===== config.mk =====
export PLATFORM = asap7
export DESIGN_NAME = alu_seq_multiplier
export DESIGN_NICKNAME = d
export VERILOG_FILES = /design/src/rtl/alu_seq_multiplier_pkg.sv /design/src/rtl/mul_shift_add_datapath.sv /design/src/rtl/alu_seq_multiplier.sv
export SDC_FILE = /design/constraint.sdc
export NUM_CORES = 1
export LEC_CHECK = 0
export ABC_AREA = 0
export BUFFER_PORTS_ARGS = -buffer_cell BUFx4_ASAP7_75t_R
export CORE_MARGIN = 1.5
export CORE_UTILIZATION = 61
export CORNER = TC
export CTS_BUF_LIST = BUFx8_ASAP7_75t_R BUFx16f_ASAP7_75t_R
export DETAILED_ROUTE_END_ITERATION = 16
export PLACE_DENSITY = 0.83
export SKIP_LAST_GASP = 1
export SYNTH_ARGS = -nofsm -noshare
export SYNTH_HDL_FRONTEND = slang
export SYNTH_SLANG_ARGS = --single-unit

===== constraint.sdc =====
# times in ps, capacitances in fF
create_clock -name Clock -period 798 [get_ports Clock]
set_clock_uncertainty 20 [all_clocks]
set_input_delay 39.9 -clock Clock [delete_from_list [all_inputs] [get_ports Clock]]
set_output_delay 39.9 -clock Clock [all_outputs]
set_load 1 [all_outputs]

===== src/rtl/alu_seq_multiplier_pkg.sv =====
`default_nettype none
// ============================================================================
// Module      : alu_seq_multiplier_pkg
// Description : Shared definitions for the sequential ALU multiplier: CPU word
//               width, ALU result-mux selector codes and multiplier FSM states.
// Revision    : 1.0  initial release
// ============================================================================
package alu_seq_multiplier_pkg;

  // CPU data word width
  localparam int CPU_WIDTH = 24;

  // ALU result multiplexer selector codes used by this block's consumer
  localparam logic [2:0] ALU_SEL_AND = 3'b000;
  localparam logic [2:0] ALU_SEL_MUL = 3'b100;
  localparam logic [2:0] ALU_SEL_XOR = 3'b101;

  // Multiplier control states
  typedef enum logic [1:0] {
    ST_IDLE = 2'd0,
    ST_RUN  = 2'd1,
    ST_DONE = 2'd2
  } mul_state_e;

endpackage : alu_seq_multiplier_pkg
`default_nettype wire


===== src/rtl/mul_shift_add_datapath.sv =====
`default_nettype none
// ============================================================================
// Module      : mul_shift_add_datapath
// Description : Radix-2 shift-add core. Holds the 2*WIDTH accumulator, the
//               multiplicand and the multiplier shift register. One conditional
//               add-and-shift per i_step; i_load clears the accumulator and
//               captures new (already non-negative) operands.
// Ports       : clk, rst      clock, asynchronous active-high reset
//               i_load        capture i_mcand/i_mplier, clear accumulator
//               i_step        perform one iteration
//               i_mcand       multiplicand (magnitude)
//               i_mplier      multiplier (magnitude)
//               o_acc         accumulator; unsigned product after WIDTH steps
// Revision    : 1.0  initial release
// ============================================================================
module mul_shift_add_datapath #(
  parameter int WIDTH = 24
) (
  input  logic                 clk,
  input  logic                 rst,
  input  logic                 i_load,
  input  logic                 i_step,
  input  logic [WIDTH-1:0]     i_mcand,
  input  logic [WIDTH-1:0]     i_mplier,
  output logic [2*WIDTH-1:0]   o_acc
);

  logic [2*WIDTH-1:0] acc_q,    acc_d;
  logic [WIDTH-1:0]   mcand_q,  mcand_d;
  logic [WIDTH-1:0]   mplier_q, mplier_d;
  logic [WIDTH:0]     sum;

  // Carry out of the high-half add is kept and shifted into the MSB.
  assign sum = {1'b0, acc_q[2*WIDTH-1:WIDTH]}
             + {1'b0, (mplier_q[0] ? mcand_q : {WIDTH{1'b0}})};

  always_comb begin
    acc_d    = acc_q;
    mcand_d  = mcand_q;
    mplier_d = mplier_q;
    if (i_load) begin
      acc_d    = '0;
      mcand_d  = i_mcand;
      mplier_d = i_mplier;
    end else if (i_step) begin
      acc_d    = {sum, acc_q[WIDTH-1:1]};
      mplier_d = {1'b0, mplier_q[WIDTH-1:1]};
    end
  end

  always_ff @(posedge clk or posedge rst) begin
    if (rst) begin
      acc_q    <= '0;
      mcand_q  <= '0;
      mplier_q <= '0;
    end else begin
      acc_q    <= acc_d;
      mcand_q  <= mcand_d;
      mplier_q <= mplier_d;
    end
  end

  assign o_acc = acc_q;

endmodule : mul_shift_add_datapath
`default_nettype wire


===== src/rtl/alu_seq_multiplier.sv =====
`default_nettype none
// ============================================================================
// Module      : alu_seq_multiplier
// Description : Fixed-latency sequential signed/unsigned multiplier for the
//               CPU ALU. Start in IDLE captures operands; WIDTH RUN cycles
//               iterate; DONE registers the signed-corrected product and
//               overflow, pulsing Done on the way back to IDLE.
// Ports       : Clock, Reset  clock, asynchronous active-high reset
//               Start         request, accepted only while Ready
//               Signed, A, B  mode and operands, sampled with Start
//               Ready         idle, able to accept Start
//               Busy          operation in flight (RUN or DONE)
//               Done          one-cycle result-valid pulse
//               Product       low product word (ALU MUL input)
//               ProductHi     high product word
//               Overflow      product does not fit WIDTH bits in captured mode
// Revision    : 1.0  initial release
// ============================================================================
module alu_seq_multiplier
  import alu_seq_multiplier_pkg::*;
#(
  parameter int WIDTH = CPU_WIDTH
) (
  input  logic             Clock,
  input  logic             Reset,
  input  logic             Start,
  input  logic             Signed,
  input  logic [WIDTH-1:0] A,
  input  logic [WIDTH-1:0] B,
  output logic             Ready,
  output logic             Busy,
  output logic             Done,
  output logic [WIDTH-1:0] Product,
  output logic [WIDTH-1:0] ProductHi,
  output logic             Overflow
);

  localparam int               CNT_W     = $clog2(WIDTH);
  localparam logic [CNT_W-1:0] LAST_ITER = CNT_W'(WIDTH - 1);

  mul_state_e         state_q, state_d;
  logic [CNT_W-1:0]   cnt_q, cnt_d;
  logic               sgn_q, sgn_d;
  logic               neg_q, neg_d;
  logic               done_q, done_d;
  logic [WIDTH-1:0]   product_q, product_d;
  logic [WIDTH-1:0]   product_hi_q, product_hi_d;
  logic               overflow_q, overflow_d;

  logic               dp_load;
  logic               dp_step;
  logic [WIDTH-1:0]   mcand_in;
  logic [WIDTH-1:0]   mplier_in;
  logic [2*WIDTH-1:0] acc;
  logic [2*WIDTH-1:0] result;

  // Magnitudes in signed mode; -2^(WIDTH-1) maps onto itself, which is the
  // correct unsigned magnitude, so no special case is required.
  assign mcand_in  = (Signed && A[WIDTH-1]) ? (~A + 1'b1) : A;
  assign mplier_in = (Signed && B[WIDTH-1]) ? (~B + 1'b1) : B;

  assign result = neg_q ? (~acc + 1'b1) : acc;

  mul_shift_add_datapath #(
    .WIDTH (WIDTH)
  ) u_datapath (
    .clk      (Clock),
    .rst      (Reset),
    .i_load   (dp_load),
    .i_step   (dp_step),
    .i_mcand  (mcand_in),
    .i_mplier (mplier_in),
    .o_acc    (acc)
  );

  always_comb begin
    state_d      = state_q;
    cnt_d        = cnt_q;
    sgn_d        = sgn_q;
    neg_d        = neg_q;
    done_d       = 1'b0;
    product_d    = product_q;
    product_hi_d = product_hi_q;
    overflow_d   = overflow_q;
    dp_load      = 1'b0;
    dp_step      = 1'b0;
    case (state_q)
      ST_IDLE: begin
        if (Start) begin
          dp_load = 1'b1;
          sgn_d   = Signed;
          neg_d   = Signed & (A[WIDTH-1] ^ B[WIDTH-1]);
          cnt_d   = '0;
          state_d = ST_RUN;
        end
      end
      ST_RUN: begin
        dp_step = 1'b1;
        cnt_d   = cnt_q + 1'b1;
        if (cnt_q == LAST_ITER) begin
          state_d = ST_DONE;
        end
      end
      ST_DONE: begin
        product_d    = result[WIDTH-1:0];
        product_hi_d = result[2*WIDTH-1:WIDTH];
        // Signed fit means the upper word is all copies of the low word's MSB.
        overflow_d   = sgn_q ? (result[2*WIDTH-1:WIDTH] != {WIDTH{result[WIDTH-1]}})
                             : (result[2*WIDTH-1:WIDTH] != '0);
        done_d       = 1'b1;
        state_d      = ST_IDLE;
      end
      default: begin
        state_d = ST_IDLE;
      end
    endcase
  end

  always_ff @(posedge Clock or posedge Reset) begin
    if (Reset) begin
      state_q      <= ST_IDLE;
      cnt_q        <= '0;
      sgn_q        <= 1'b0;
      neg_q        <= 1'b0;
      done_q       <= 1'b0;
      product_q    <= '0;
      product_hi_q <= '0;
      overflow_q   <= 1'b0;
    end else begin
      state_q      <= state_d;
      cnt_q        <= cnt_d;
      sgn_q        <= sgn_d;
      neg_q        <= neg_d;
      done_q       <= done_d;
      product_q    <= product_d;
      product_hi_q <= product_hi_d;
      overflow_q   <= overflow_d;
    end
  end

  assign Ready     = (state_q == ST_IDLE);
  assign Busy      = (state_q == ST_RUN) || (state_q == ST_DONE);
  assign Done      = done_q;
  assign Product   = product_q;
  assign ProductHi = product_hi_q;
  assign Overflow  = overflow_q;

endmodule : alu_seq_multiplier
`default_nettype wire


==> After elaboration in Yosys (flattened, before gate mapping) <==
Index checks and enable logic that the tools add are counted.
{ "word_totals": {"mem_bits_rw": 0, "memories": 0, "register_bits": 155, "romBits": 0, "elab_cells": 55, "latch_bits": 0} }
{ "classes": {"n_addsub": 5, "n_mux": 18, "reduce_logical": 10, "div_mod_pow": 0, "shift": 0, "n_mul": 0, "n_eq_ne": 6, "order_cmp": 0, "bitwise": 5} }
{ "op_table": {"columns": ["cell", "count"], "rows": [
  ["$mux W48", 3],
  ["$mux W24", 5],
  ["$add A24 B1 Y24 const B", 2],
  ["$add A48 B1 Y48 const B", 1],
  ["$not A24 Y24", 2],
  ["$not A48 Y48", 1],
  ["$add A24 B24 Y25", 1],
  ["$ne A24 B24 Y1", 1],
  ["$reduce_bool A24 Y1", 1],
  ["$pmux W5 S2", 1],
  ["$reduce_and A2 Y1", 3],
  ["$add A5 B1 Y5 const B", 1],
  ["$eq A5 B5 Y1 const B", 1],
  ["$mux W1", 5],
  ["$mux W5", 1],
  ["$mux W2", 2],
  ["$ne A2 B2 Y1 const B", 2],
  ["$pmux W2 S2", 1],
  ["$reduce_bool A2 Y1", 2],
  ["$eq A2 B1 Y1 const B", 1],
  ["$eq A2 B2 Y1 const B", 1],
  ["$logic_and A1 B1 Y1", 2],
  ["$logic_not A2 Y1", 1],
  ["$and A1 B1 Y1", 1],
  ["2 further kinds", 2]
]} }

==> Longest topological paths before layout <==
Gate-level depths: netlist (run 1).
{ "depth": {"depth_word": 5, "ltp_mapped": 16, "depth_no_buf": 12} }

==> Cells and area by module <==
A second synthesis (run 1) with hierarchy kept.
{ "unflattened": {"cells_unflattened": 1391, "hier_area_um2": 184.350} }
{ "modules_own_cells": {"columns": ["mod", "n_inst", "cells_per_inst", "area_per_inst_um2"], "rows": [
  ["mul_shift_add_datapath", 1, 786, 106.157],
  ["alu_seq_multiplier", 1, 605, 78.193]
]} }

==> Worst setup path after synthesis (run 1) <==
No wires, ideal clock.
{ "synth_path": {"path_type": "flip-flop to flip-flop", "startpoint": "reg u_datapath.mplier_q[0]", "endpoint": "reg u_datapath.acc_q[43], in the netlist u_datapath.o_acc[43]", "required_ps": 749.7, "stages_incl_launch_ff": 17, "arrival_ps": 543.7, "n_path_buf": 4, "slack_ps": 205.9, "path_cell_list": "DFFASRHQNx1 BUFx2 BUFx2 BUFx2 BUFx2 OR3x1 INVx1 FAx1 OR2x2 MAJx2 OAI22x1 AO21x1 AO22x1 AO21x1 AO21x1 XNOR2x2 OAI21x1"} }
{ "synth_between": {"elab_chain_len": 4} }
{ "synth_rtl": {"columns": ["element", "line", "rtl"], "rows": [
  ["start, declared", "mul_shift_add_datapath.sv:30", "logic [WIDTH-1:0] mplier_q, mplier_d;"],
  ["start signal, assigned", "mul_shift_add_datapath.sv:59", "mplier_q <= mplier_d;"],
  ["$mux W24", "mul_shift_add_datapath.sv:35", "+ {1'b0, (mplier_q[0] ? mcand_q : {WIDTH{1'b0}})};"],
  ["$add A24 B24 Y25", "mul_shift_add_datapath.sv:35", null],
  ["$mux W48", "mul_shift_add_datapath.sv:45", "end else if (i_step) begin"],
  ["$mux W48", "mul_shift_add_datapath.sv:41", "if (i_load) begin"],
  ["end signal, assigned", "mul_shift_add_datapath.sv:53", "acc_q <= '0;"],
  ["end signal, assigned", "mul_shift_add_datapath.sv:57", "acc_q <= acc_d;"],
  ["end, declared", "mul_shift_add_datapath.sv:28", "logic [2*WIDTH-1:0] acc_q, acc_d;"]
]} }
No other way between the ends. The select of a mux whose other input is x is not followed.
A chain may end at the register's enable or synchronous reset.

==> Worst setup path in the final report (run 1) <==
{ "layout_path": {"startpoint": "reg state_q[0]", "endpoint": "out Busy"} }
{ "layout_between": {"elab_chain_len": 2, "word_cells_on_any_way": 3, "classes_between": "eq/ne: 2; reduce/logical: 1"} }
{ "layout_rtl": {"columns": ["element", "line", "rtl"], "rows": [
  ["start, declared", "alu_seq_multiplier.sv:41", "mul_state_e state_q, state_d;"],
  ["start signal, assigned", "alu_seq_multiplier.sv:130", "state_q <= state_d;"],
  ["$eq A2 B1 Y1 / $eq A2 B2 Y1 (equally long branches)", "alu_seq_multiplier.sv:142", "assign Busy = (state_q == ST_RUN) || (state_q == ST_DONE);"],
  ["$logic_or A1 B1 Y1 (*)", "alu_seq_multiplier.sv:142", null],
  ["end, declared", "alu_seq_multiplier.sv:31", "output logic Busy,"]
]} }
Mark *: on every way between the ends. The rest lies on a longest branch, timed or not.

==> reports/results.ini, run 1 <==
[drt]
m2Wirelength_mm = 1.22
m4WireLength_um = 384
drtIter0Drc = 323
wire_per_inst_um = 2.10
vias_per_cell = 7.54
drc_errors = 0
vias = 11910
wl_m3_mm = 1.64
drtPass1Iterations = 4
wirelength_mm = 3.31
antenna_left = 0

[clocking]
numCtsBuffers = 17
tritoncts = done
cts_sinks = 155
clk_pin_slew_ps = 14
cts_resized = 0
worstSkewPairLatency_ps = 80
hold_buffers = 57
clk_path_buf_depth = 2
postCtsSetupBuffers = 0
cts-root-buf = BUFx8
cts_max_level = 4

[critical_path]
end_kind = output pin
reg2reg_depth = 6
critPathKind = reg2out
critPathLaunchType = flip-flop
required_ps = 738
cp_max_fo = 50
cp.arrival_ps = 530

[timing]
fin_hold_ws_ps = 1.75
worst_pin_slew_ps = 278
max_slew_margin_pct = 13.2
setup_viol = 0
period_needed_ps = 589
finalCritPeriodShare_pct = 73.9
rsz0062_at_grt = false
max_freq_ghz = 1.70
fin_ws_ps = 209
final_hold_viol_count = 0
setup-tns-final_ps = 0
slew_viol_final = 0

[yosys]
synth_area_leader_cell = DFFASRHQNx1
postSynthCellCount = 1195
yosys_warnings = 1
synthTopCellsByCount = DFFASRHQNx1 (155), AO21x1 (130), INVx1 (93)
avgSynthCellArea_sq_um = 0.137
async_flop_share_pct = 100
ys_types = 34
synth_flop_cell = DFFASRHQNx1
synth_most_common_cell = DFFASRHQNx1
ys_ff_latch = 155
synth_seq_area_share_pct = 35.9
synthTopCellsByArea = DFFASRHQNx1 (36%), AO21x1 (7.0%), XNOR2x2 (6.8%), XOR2x2 (5.3%), BUFx2 (4.0%)
netlist_area_sq_um = 164
synth.top_cell.area_share_pct = 35.9

[floorplan]
rows = 60
die-area_sq_um = 375
die_y_um = 19.4
core_sq_um = 264
die_x_um = 19.4
pin_count = 104
start_util_pct = 61.9

[power]
intPower_mw = 1.13
seq_power_share_pct = 27.3
power_switching_mw = 0.768
powerDensity_nw_per_um2 = 9920
clockPowerShare_pct = 14.5
leakagePower_nw = 142
netSwitchingFraction_pct = 40.5
combPwrFrac_pct = 58.2
vdd_ir_drop_max_mv = 4.24

[layout]
seqCellArea_sq_um = 58.8
diodes = 0
fillers = 1308
syn_to_final_growth_pct = 16.8
multiInputGateArea_sq_um = 94.2
final_cells = 1580
fin_nets = 1500
drive_above_1_share_pct = 37.1

[global_route]
grt_pass1_vias = 10792
grt_start_max_net_pins = 105
gr-total-overflow = 0
track_usage_pct = 10.8
grt_first_pass_wirelength_mm = 5.36

[run_status]
outcome = finished clean

[placed_design]
port_buffers = 103
place.gp.congestion = 0.624
dp_cells = 1491
place.detailed.hpwl_mm = 2.36
post-place-ws_ps = 286

[job]
max_cap_viol_count = 0

[min_path]
hp-class = in2async

## stage by stage
| stage | utilization (%) | power [mW] | cell area [sq um] |
|---|---|---|---|
| 2_1_floorplan | - | 1.47 | 170 |
| 3_3_place_gp | 67.6 | 1.59 | 179 |
| 3_5_place_dp | 67.6 | 1.61 | 179 |
| 4_1_cts | 72.3 | 1.89 | 191 |
| 5_1_grt | 72.3 | 1.95 | 191 |
| 6_report | 72.3 | 1.89 | 191 |
## layout make-up
type / count / share of cell area, %
Tap cell: 120 / 1.83
Inverter: 93 / 2.15
Clock buffer: 18 / 2.87
Timing Repair Buffer: 168 / 8.14
Clock inverter: 14 / 1.37
Multi-Input combinational cell: 857 / 49.3
Tie cell: 155 / 3.55
Sequential cell: 155 / 30.8
## critical path: stages, from the launching register on
cell and delay [ps]:
DFFASRHQNx1 109, INVx1 88, NAND2x1 115, BUFx10 71, NAND2x1 16, BUFx4 31
## kinds of logic (layout without fill, tap and decap cells)
group	count (synthesis)	after routing	synth area share [%]
simple gates	384	384	21.6
other cells	1	155	0.0267
fa+ha+maj	16	16	1.33
xor+xnor	123	123	12.1
flops	155	155	35.9
buf+inv	182	293	6.46
compound gates	334	334	22.6
## path summary, 6_finish.rpt
path                       slack [ps]                                  end                                 from
setup / recovery                  209                                 Busy               state_q[0]$_DFFE_PP0P_
hold / removal                      2            ProductHi[18]$_DFFE_PP0P_                                Reset
setup reg to reg                  269  u_datapath.mplier_q[23]$_DFFE_PP0P_               state_q[0]$_DFFE_PP0P_
hold reg to reg                    37  u_datapath.mplier_q[13]$_DFFE_PP0P_  u_datapath.mplier_q[13]$_DFFE_PP0P_
max in group asynchronous         588   u_datapath.mcand_q[12]$_DFFE_PP0P_                                Reset
min in group Clock                  3    u_datapath.mcand_q[3]$_DFFE_PP0P_                                 A[3]
## cells in the final DEF (no fill, tap or decap), types with 6 or more instances in the layout
master	synthesis	final
AND5x1	8	8
AOI21x1	10	10
NAND3x1	7	7
BUFx3	0	6
BUFx4	0	103
OR2x2	25	25
OA22x2	11	11
XNOR2x2	69	69
BUFx2	89	57
AND4x1	42	42
OA211x2	23	23
AOI211x1	6	6
XOR2x2	54	54
OAI22x1	9	9
TIEHIx1	1	155
BUFx16f	0	16
AO21x1	130	130
AND3x1	42	42
AND2x2	69	69
OR4x1	16	16
MAJx2	15	15
AO31x2	10	10
OAI21x1	55	55
NOR2x1	35	35
DFFASRHQNx1	155	155
OR3x1	67	67
AO32x1	12	12
INVx1	93	92
OA21x2	59	59
NAND2x1	66	66
OR5x1	7	7
## registers in the layout, indices dropped and copies added (netlist names)
signal	cells
ProductHi	24
u_datapath.mplier_q	24
neg_q	1
u_datapath.o_acc	48
Done	1
Overflow	1
Product	24
cnt_q	5
u_datapath.mcand_q	24
state_q	2
sgn_q	1
## power by group through the flow
stage	Sequential, mW	Combinational [mW]	Clock (mW)
final	0.518	1.10	0.274
after global routing	0.526	1.15	0.283
after CTS	0.515	1.10	0.276
after detailed placement	0.519	1.09	0
after global placement	0.516	1.07	0
after floorplan	0.435	1.04	0
## per-layer routing
layer | global-route usage [%] | vias up | share of wire [%]
M6 | 0 | 2 | 0.060
M3 | 21.7 | 879 | 50
M7 | 0 | - | 0
M4 | 2.44 | 71 | 12
M5 | 2.04 | 8 | 1.8
M2 | 26.6 | 6463 | 37
M1 | - | 4487 | -
No activity file was read; power rests on OpenSTA's default activity.
==> run 2: changes to the inputs <==
--- a/config.mk
+++ b/config.mk
@@ -8,11 +8,11 @@
 export ABC_AREA = 0
 export BUFFER_PORTS_ARGS = -buffer_cell BUFx4_ASAP7_75t_R
 export CORE_MARGIN = 1.5
-export CORE_UTILIZATION = 61
+export CORE_UTILIZATION = 55
 export CORNER = TC
 export CTS_BUF_LIST = BUFx8_ASAP7_75t_R BUFx16f_ASAP7_75t_R
 export DETAILED_ROUTE_END_ITERATION = 16
-export PLACE_DENSITY = 0.83
+export PLACE_DENSITY = 0.79
 export SKIP_LAST_GASP = 1
 export SYNTH_ARGS = -nofsm -noshare
 export SYNTH_HDL_FRONTEND = slang
==> constraint.sdc (replaced) <==
# times in ps, capacitances in fF
create_clock -name Clock -period 477 [get_ports Clock]
set_clock_uncertainty 20 [all_clocks]
set_input_delay 23.85 -clock Clock [delete_from_list [all_inputs] [get_ports Clock]]
set_output_delay 23.85 -clock Clock [all_outputs]
set_load 1 [all_outputs]
==> reports/results.ini, run 2 (synthesis results as in run 1) <==
[placed_design]
place.gp.congestion = 0.656  ; +5.1%
port_buffers = 103  ; unchanged
post-place-ws_ps = 15.5  ; -270 ps
place.detailed.hpwl_mm = 2.56  ; +8.6%

[power]
power_mw = 3.24  ; +71%
vdd_ir_drop_max_mv = 5.98  ; +41%
leakagePower_nw = 154  ; +8.3%
powerDensity_nw_per_um2 = 16200  ; +63%

[timing]
slew_viol_final = 0  ; unchanged
max_slew_margin_pct = 46.7  ; +33 points
fin_hold_ws_ps = -4.19  ; -5.94 ps
finalCritPeriodShare_pct = 97.0
worst_pin_slew_ps = 171  ; -107 ps
setup_viol = 0  ; unchanged
final_hold_viol_count = 1  ; +1
period_needed_ps = 463
fin_ws_ps = 14.5  ; -194 ps
max_freq_ghz = 2.16
rsz0062_at_grt = false
setup-tns-final_ps = 0  ; unchanged

[critical_path]
cp_common_cell = AO21x1
critPathLaunchType = flip-flop
cpPeakStageDelay_ps = 72  ; -43 ps
reg2reg_depth = 12  ; +6
reg2reg_slack_ps = 14  ; -254 ps
critPathKind = reg2reg
rr_startpoint = u_datapath.o_acc[24]$_DFFE_PP0P_
cp.arrival_ps = 497  ; -33 ps
startpoint = u_datapath.o_acc[24]$_DFFE_PP0P_
rr_endpoint = u_datapath.o_acc[43]$_DFFE_PP0P_
required_ps = 511  ; -227 ps
crit_chain = OR3x1 -> INVx1 -> FAx1 -> OR2x2 -> MAJx2 -> OAI22x1 -> AO21x1 -> AO22x2 -> AO21x1 -> AO21x2 -> XNOR2x2 -> OAI21x1
cp_max_fo = 4  ; -92%
crit_path_top_delay_cell = DFFASRHQNx1
end_kind = flip-flop

[drt]
vias_per_cell = 7.31  ; -3.1%
wire_per_inst_um = 2.04  ; -2.8%
vias = 12536  ; +5.3%
antenna_left = 0  ; unchanged
drc_errors = 0  ; unchanged
drtIter0Drc = 388  ; +20%
wirelength_mm = 3.50  ; +5.6%
drtPass1Iterations = 4  ; unchanged

[floorplan]
die_x_um = 20.2  ; +4.5%
rows = 63  ; +5.0%
pin_count = 104  ; unchanged
die-area_sq_um = 410  ; +9.2%
core_sq_um = 293  ; +11%
start_util_pct = 55.8  ; -6.1 points
die_y_um = 20.2  ; +4.5%

[run_status]
outcome = finished, violations left
violations = hold timing

[clocking]
cts_resized = 0  ; unchanged
clk_path_buf_depth = 2  ; unchanged
cts_max_level = 4  ; unchanged
clk_pin_slew_ps = 13  ; about the same
numCtsBuffers = 17  ; unchanged
tritoncts = done
cts_sinks = 155  ; unchanged
cts-root-buf = BUFx8
worstSkewPairLatency_ps = 90  ; +9 ps

[layout]
diodes = 0  ; unchanged
syn_to_final_growth_pct = 22.2
final_cell_mix = DFFASRHQNx1 (155), TIEHIx1 (155), AO21x1 (129)
seqCellArea_sq_um = 58.8  ; unchanged
drive_above_1_share_pct = 42.1  ; +5.1 points
multiInputGateArea_sq_um = 94.2  ; about the same
largest_register_ffs = 48  ; unchanged
fillers = 1462  ; +12%
fin_nets = 1631  ; +8.7%

[global_route]
grt_pass1_vias = 11506  ; +6.6%
track_usage_pct = 10.4  ; -0.37 points
grt_start_max_net_pins = 71  ; -32%
gr-total-overflow = 0  ; unchanged
grt_first_pass_wirelength_mm = 5.66  ; +5.5%

[min_path]
holdPathEnd = u_datapath.mcand_q[3]$_DFFE_PP0P_
worstHoldPathCells = 4
hp-class = in2reg
min_from = A[3]

[job]
max_cap_viol_count = 0  ; unchanged

run 2: repair_timing:
action                                 CTS  global route
setup buffers                            0             0
setup endpoints to repair                0             0
hold buffers                           124             1
endpoints found under the hold margin  120             1
run 2: critical path, delay by kind of cell, from the launching register on:
family	cells	cell delay [ps]
AND/OR/NAND/NOR	2	70
flip-flops	1	72
adder cells (fa/ha/maj)	2	59
XOR/XNOR	1	37
AO/OA/AOI/OAI	6	154
buffers and inverters	1	14
run 2: report_power, final:
part | leakage [nW] | switching, mW | internal (mW)
Clock | 9.50 | 0.173 | 0.248
Sequential | 25.6 | 0.158 | 0.604
Combinational | 119 | 0.952 | 1.10
run 2: cell type report:
cell class	count	share of cell area, %
inverters	93	2.06
well taps	126	1.84
clock buffers	17	2.66
flip-flops and latches	155	29.4
tie cells	155	3.39
repair buffers	299	13.0
clock inverters	14	0.511
multi-input cells	857	47.1
run 2: worst max-delay path by stage:
stage	endpoint	slack, ps	cells after the start
3_5_place_dp	u_datapath.mplier_q[22]$_DFFE_PP0P_	15	10
6_report	u_datapath.o_acc[43]$_DFFE_PP0P_	14	12
2_1_floorplan	u_datapath.o_acc[43]$_DFFE_PP0P_	-34	16
4_1_cts	Overflow$_DFFE_PP0P_	24	9
3_3_place_gp	u_datapath.mplier_q[22]$_DFFE_PP0P_	21	10
5_1_grt	Overflow$_DFFE_PP0P_	10	9
run 2: metal layers:
| metal | vias to the layer above | wire (um) | part of all wire [%] | GRT usage [%] |
|---|---|---|---|---|
| M6 | 2 | 0 | 0 | 0 |
| M7 | - | 5 | 0.14 | 0.138 |
| M5 | 2 | 78 | 2.2 | 2.06 |
| M3 | 884 | 1740 | 50 | 21.4 |
| M2 | 6809 | 1270 | 36 | 24.4 |
| M1 | 4748 | - | - | - |
| M4 | 91 | 398 | 11 | 2.68 |
run 2: per-stage QoR:
step           hold slack, ps  cell area, sq um  std cells  util (%)
4_1_cts                 0.479               200       1715      68.2
6_report                -4.19               200       1716      68.2
3_5_place_dp             37.9               184       1560      62.9
2_1_floorplan            13.7               171       1349         -
3_3_place_gp             35.4               184       1560      62.9
5_1_grt                  1.35               200       1716      68.2
==> run 3: changes to the inputs <==
--- a/config.mk
+++ b/config.mk
@@ -13,7 +13,9 @@
 export CTS_BUF_LIST = BUFx8_ASAP7_75t_R BUFx16f_ASAP7_75t_R
 export DETAILED_ROUTE_END_ITERATION = 16
 export PLACE_DENSITY = 0.79
+export SETUP_SLACK_MARGIN = 40.0
 export SKIP_LAST_GASP = 1
+export SLEW_MARGIN = 20
 export SYNTH_ARGS = -nofsm -noshare
 export SYNTH_HDL_FRONTEND = slang
 export SYNTH_SLANG_ARGS = --single-unit
==> reports/results.ini, run 3 (synthesis results as in run 1) <==
[run_status]
outcome = finished clean

[layout]
multiInputGateArea_sq_um = 94.9  ; +0.77%
seqCellArea_sq_um = 58.8  ; unchanged
syn_to_final_growth_pct = 25.7
fillers = 1355  ; -7.3%
drive_above_1_share_pct = 44.2  ; +2.1 points
final_core_util_pct = 70.2  ; +2.0 points
final_cells = 1747  ; +1.8%
fin_nets = 1661  ; +1.8%
largest_register_ffs = 48  ; unchanged
diodes = 0  ; unchanged
final_cell_mix = DFFASRHQNx1 (155), TIEHIx1 (155), AO21x1 (128)

[global_route]
grt_start_max_net_pins = 97  ; +37%
track_usage_pct = 10.4  ; -0.039 points
gr-total-overflow = 0  ; unchanged
grt_first_pass_wirelength_mm = 5.68  ; +0.48%
grt_pass1_vias = 11473  ; -0.29%

[drt]
m4WireLength_um = 420  ; +5.5%
wl_m3_mm = 1.77  ; +1.9%
drc_errors = 0  ; unchanged
vias_per_cell = 7.33  ; +0.39%
wire_per_inst_um = 2.06  ; +0.95%
antenna_left = 0  ; unchanged
wirelength_mm = 3.59  ; +2.8%
m2Wirelength_mm = 1.31  ; +3.1%
vias = 12812  ; +2.2%
drtPass1Iterations = 4  ; unchanged
drtIter0Drc = 374  ; -3.6%

[critical_path]
required_ps = 527  ; +16 ps
cp.arrival_ps = 486  ; -11 ps
cp_max_fo = 4  ; unchanged
reg2reg_depth = 11  ; -1
reg2reg_slack_ps = 42  ; +27 ps
critPathLaunchType = flip-flop
end_kind = flip-flop
critPathKind = reg2reg
rr_endpoint = Overflow$_DFFE_PP0P_
rr_startpoint = u_datapath.o_acc[24]$_DFFE_PP0P_

[placed_design]
post-place-ws_ps = 17.9  ; +2.40 ps
port_buffers = 103  ; unchanged
place.gp.congestion = 0.663  ; +0.99%
dp_cells = 1555  ; -0.32%
place.detailed.hpwl_mm = 2.50  ; -2.5%

[timing]
worst_pin_slew_ps = 216  ; +44.8 ps
max_freq_ghz = 2.30  ; +6.2%
finalCritPeriodShare_pct = 91.3  ; -5.7 points
period_needed_ps = 435  ; -27.1 ps
max_slew_margin_pct = 32.7  ; -14 points
slew_viol_final = 0  ; unchanged
fin_ws_ps = 41.5  ; +27.1 ps
final_hold_viol_count = 0  ; -1
setup_viol = 0  ; unchanged
rsz0062_at_grt = true

[min_path]
holdPathEnd = u_datapath.mcand_q[20]$_DFFE_PP0P_
hp-class = in2reg
min_from = A[20]
worstHoldPathCells = 5  ; +1

[floorplan]
start_util_pct = 55.8  ; unchanged
die_x_um = 20.2  ; unchanged
die_y_um = 20.2  ; unchanged
core_sq_um = 293  ; unchanged
rows = 63  ; unchanged
die-area_sq_um = 410  ; unchanged
pin_count = 104  ; unchanged

[clocking]
tritoncts = done
clk_pin_slew_ps = 14  ; about the same
cts_max_level = 4  ; unchanged
cts-root-buf = BUFx8
cts_sinks = 155  ; unchanged
numCtsBuffers = 17  ; unchanged
clk_path_buf_depth = 2  ; unchanged
worstSkewPairLatency_ps = 81  ; -8 ps

[job]
max_cap_viol_count = 0  ; unchanged

[power]
power_mw = 3.38  ; +4.3%
vdd_ir_drop_max_mv = 6.14  ; +2.7%
leakagePower_nw = 160  ; +4.0%
powerDensity_nw_per_um2 = 16400  ; +1.4%

run 3: changes by cell type in the layout (fill, tap and decap cells not counted), sizes merged:
cell / change
BUF: +29
CKINVDC: +7
INV: -6
AND4: +1
run 3: report_power, final:
group	switching (mW)	internal, mW
combinational	0.990	1.17
clock	0.197	0.256
sequential	0.155	0.604
total	1.34	2.04
run 3: how the worst max path moves through the flow:
stage                                                   from                                  end  slack [ps]  depth (start not counted)
after detailed placement                                B[3]  u_datapath.mplier_q[22]$_DFFE_PP0P_          18                         10
after floorplan           u_datapath.mplier_q[0]$_DFFE_PP0P_     u_datapath.o_acc[43]$_DFFE_PP0P_         -34                         16
after global routing        u_datapath.o_acc[24]$_DFFE_PP0P_     u_datapath.o_acc[43]$_DFFE_PP0P_          36                         12
after CTS                   u_datapath.o_acc[24]$_DFFE_PP0P_     u_datapath.o_acc[43]$_DFFE_PP0P_          40                         12
final                       u_datapath.o_acc[24]$_DFFE_PP0P_                 Overflow$_DFFE_PP0P_          42                         11
after global placement                                  A[3]   u_datapath.mcand_q[22]$_DFFE_PP0P_          22                         10
run 3: metrics by stage:
step | instance area [sq um] | setup TNS (ps) | hold WS [ps]
2_1_floorplan | 171 | -80.6 | 13.7
3_3_place_gp | 184 | 0 | 34.1
3_5_place_dp | 184 | 0 | 33.6
4_1_cts | 204 | 0 | 0.154
5_1_grt | 206 | 0 | 4.46
6_report | 206 | 0 | 6.43
run 3: worst max-delay path: stages, from the launching register on:
cell and delay (ps):
DFFASRHQNx1 69, BUFx3 27, BUFx3 21, AND4x1 31, AND3x1 27, AO21x1 25
XOR2x2 34, OR4x1 40, OA22x2 27, OR5x1 41, OR4x1 42, AO31x2 21
run 3: what timing repair did:
item / in CTS / in global routing
hold endpoints to repair: 93 / 1
gates cloned: 1 / 0
gates resized for setup: 5 / 12
hold buffers: 123 / 1
setup endpoints to repair: 6 / 6
setup buffers: 17 / 18
pin swaps: 6 / 22
run 3: routing by layer:
metal,vias up,part of all wire [%],global-route usage [%]
M2,7009,36,25.1
M1,4812,-,-
M6,8,0.028,0
M3,891,49,21.1
M7,-,0.39,0.345
M5,9,1.9,1.95
M4,83,12,2.08
run 3: final cells by class:
cell class	count	share of cell area, %
tie cells	155	3.30
clock buffers	17	2.58
flip-flops and latches	155	28.6
well taps	126	1.79
multi-input cells	858	46.2
clock inverters	15	1.47
repair buffers	328	14.1
inverters	93	2.00
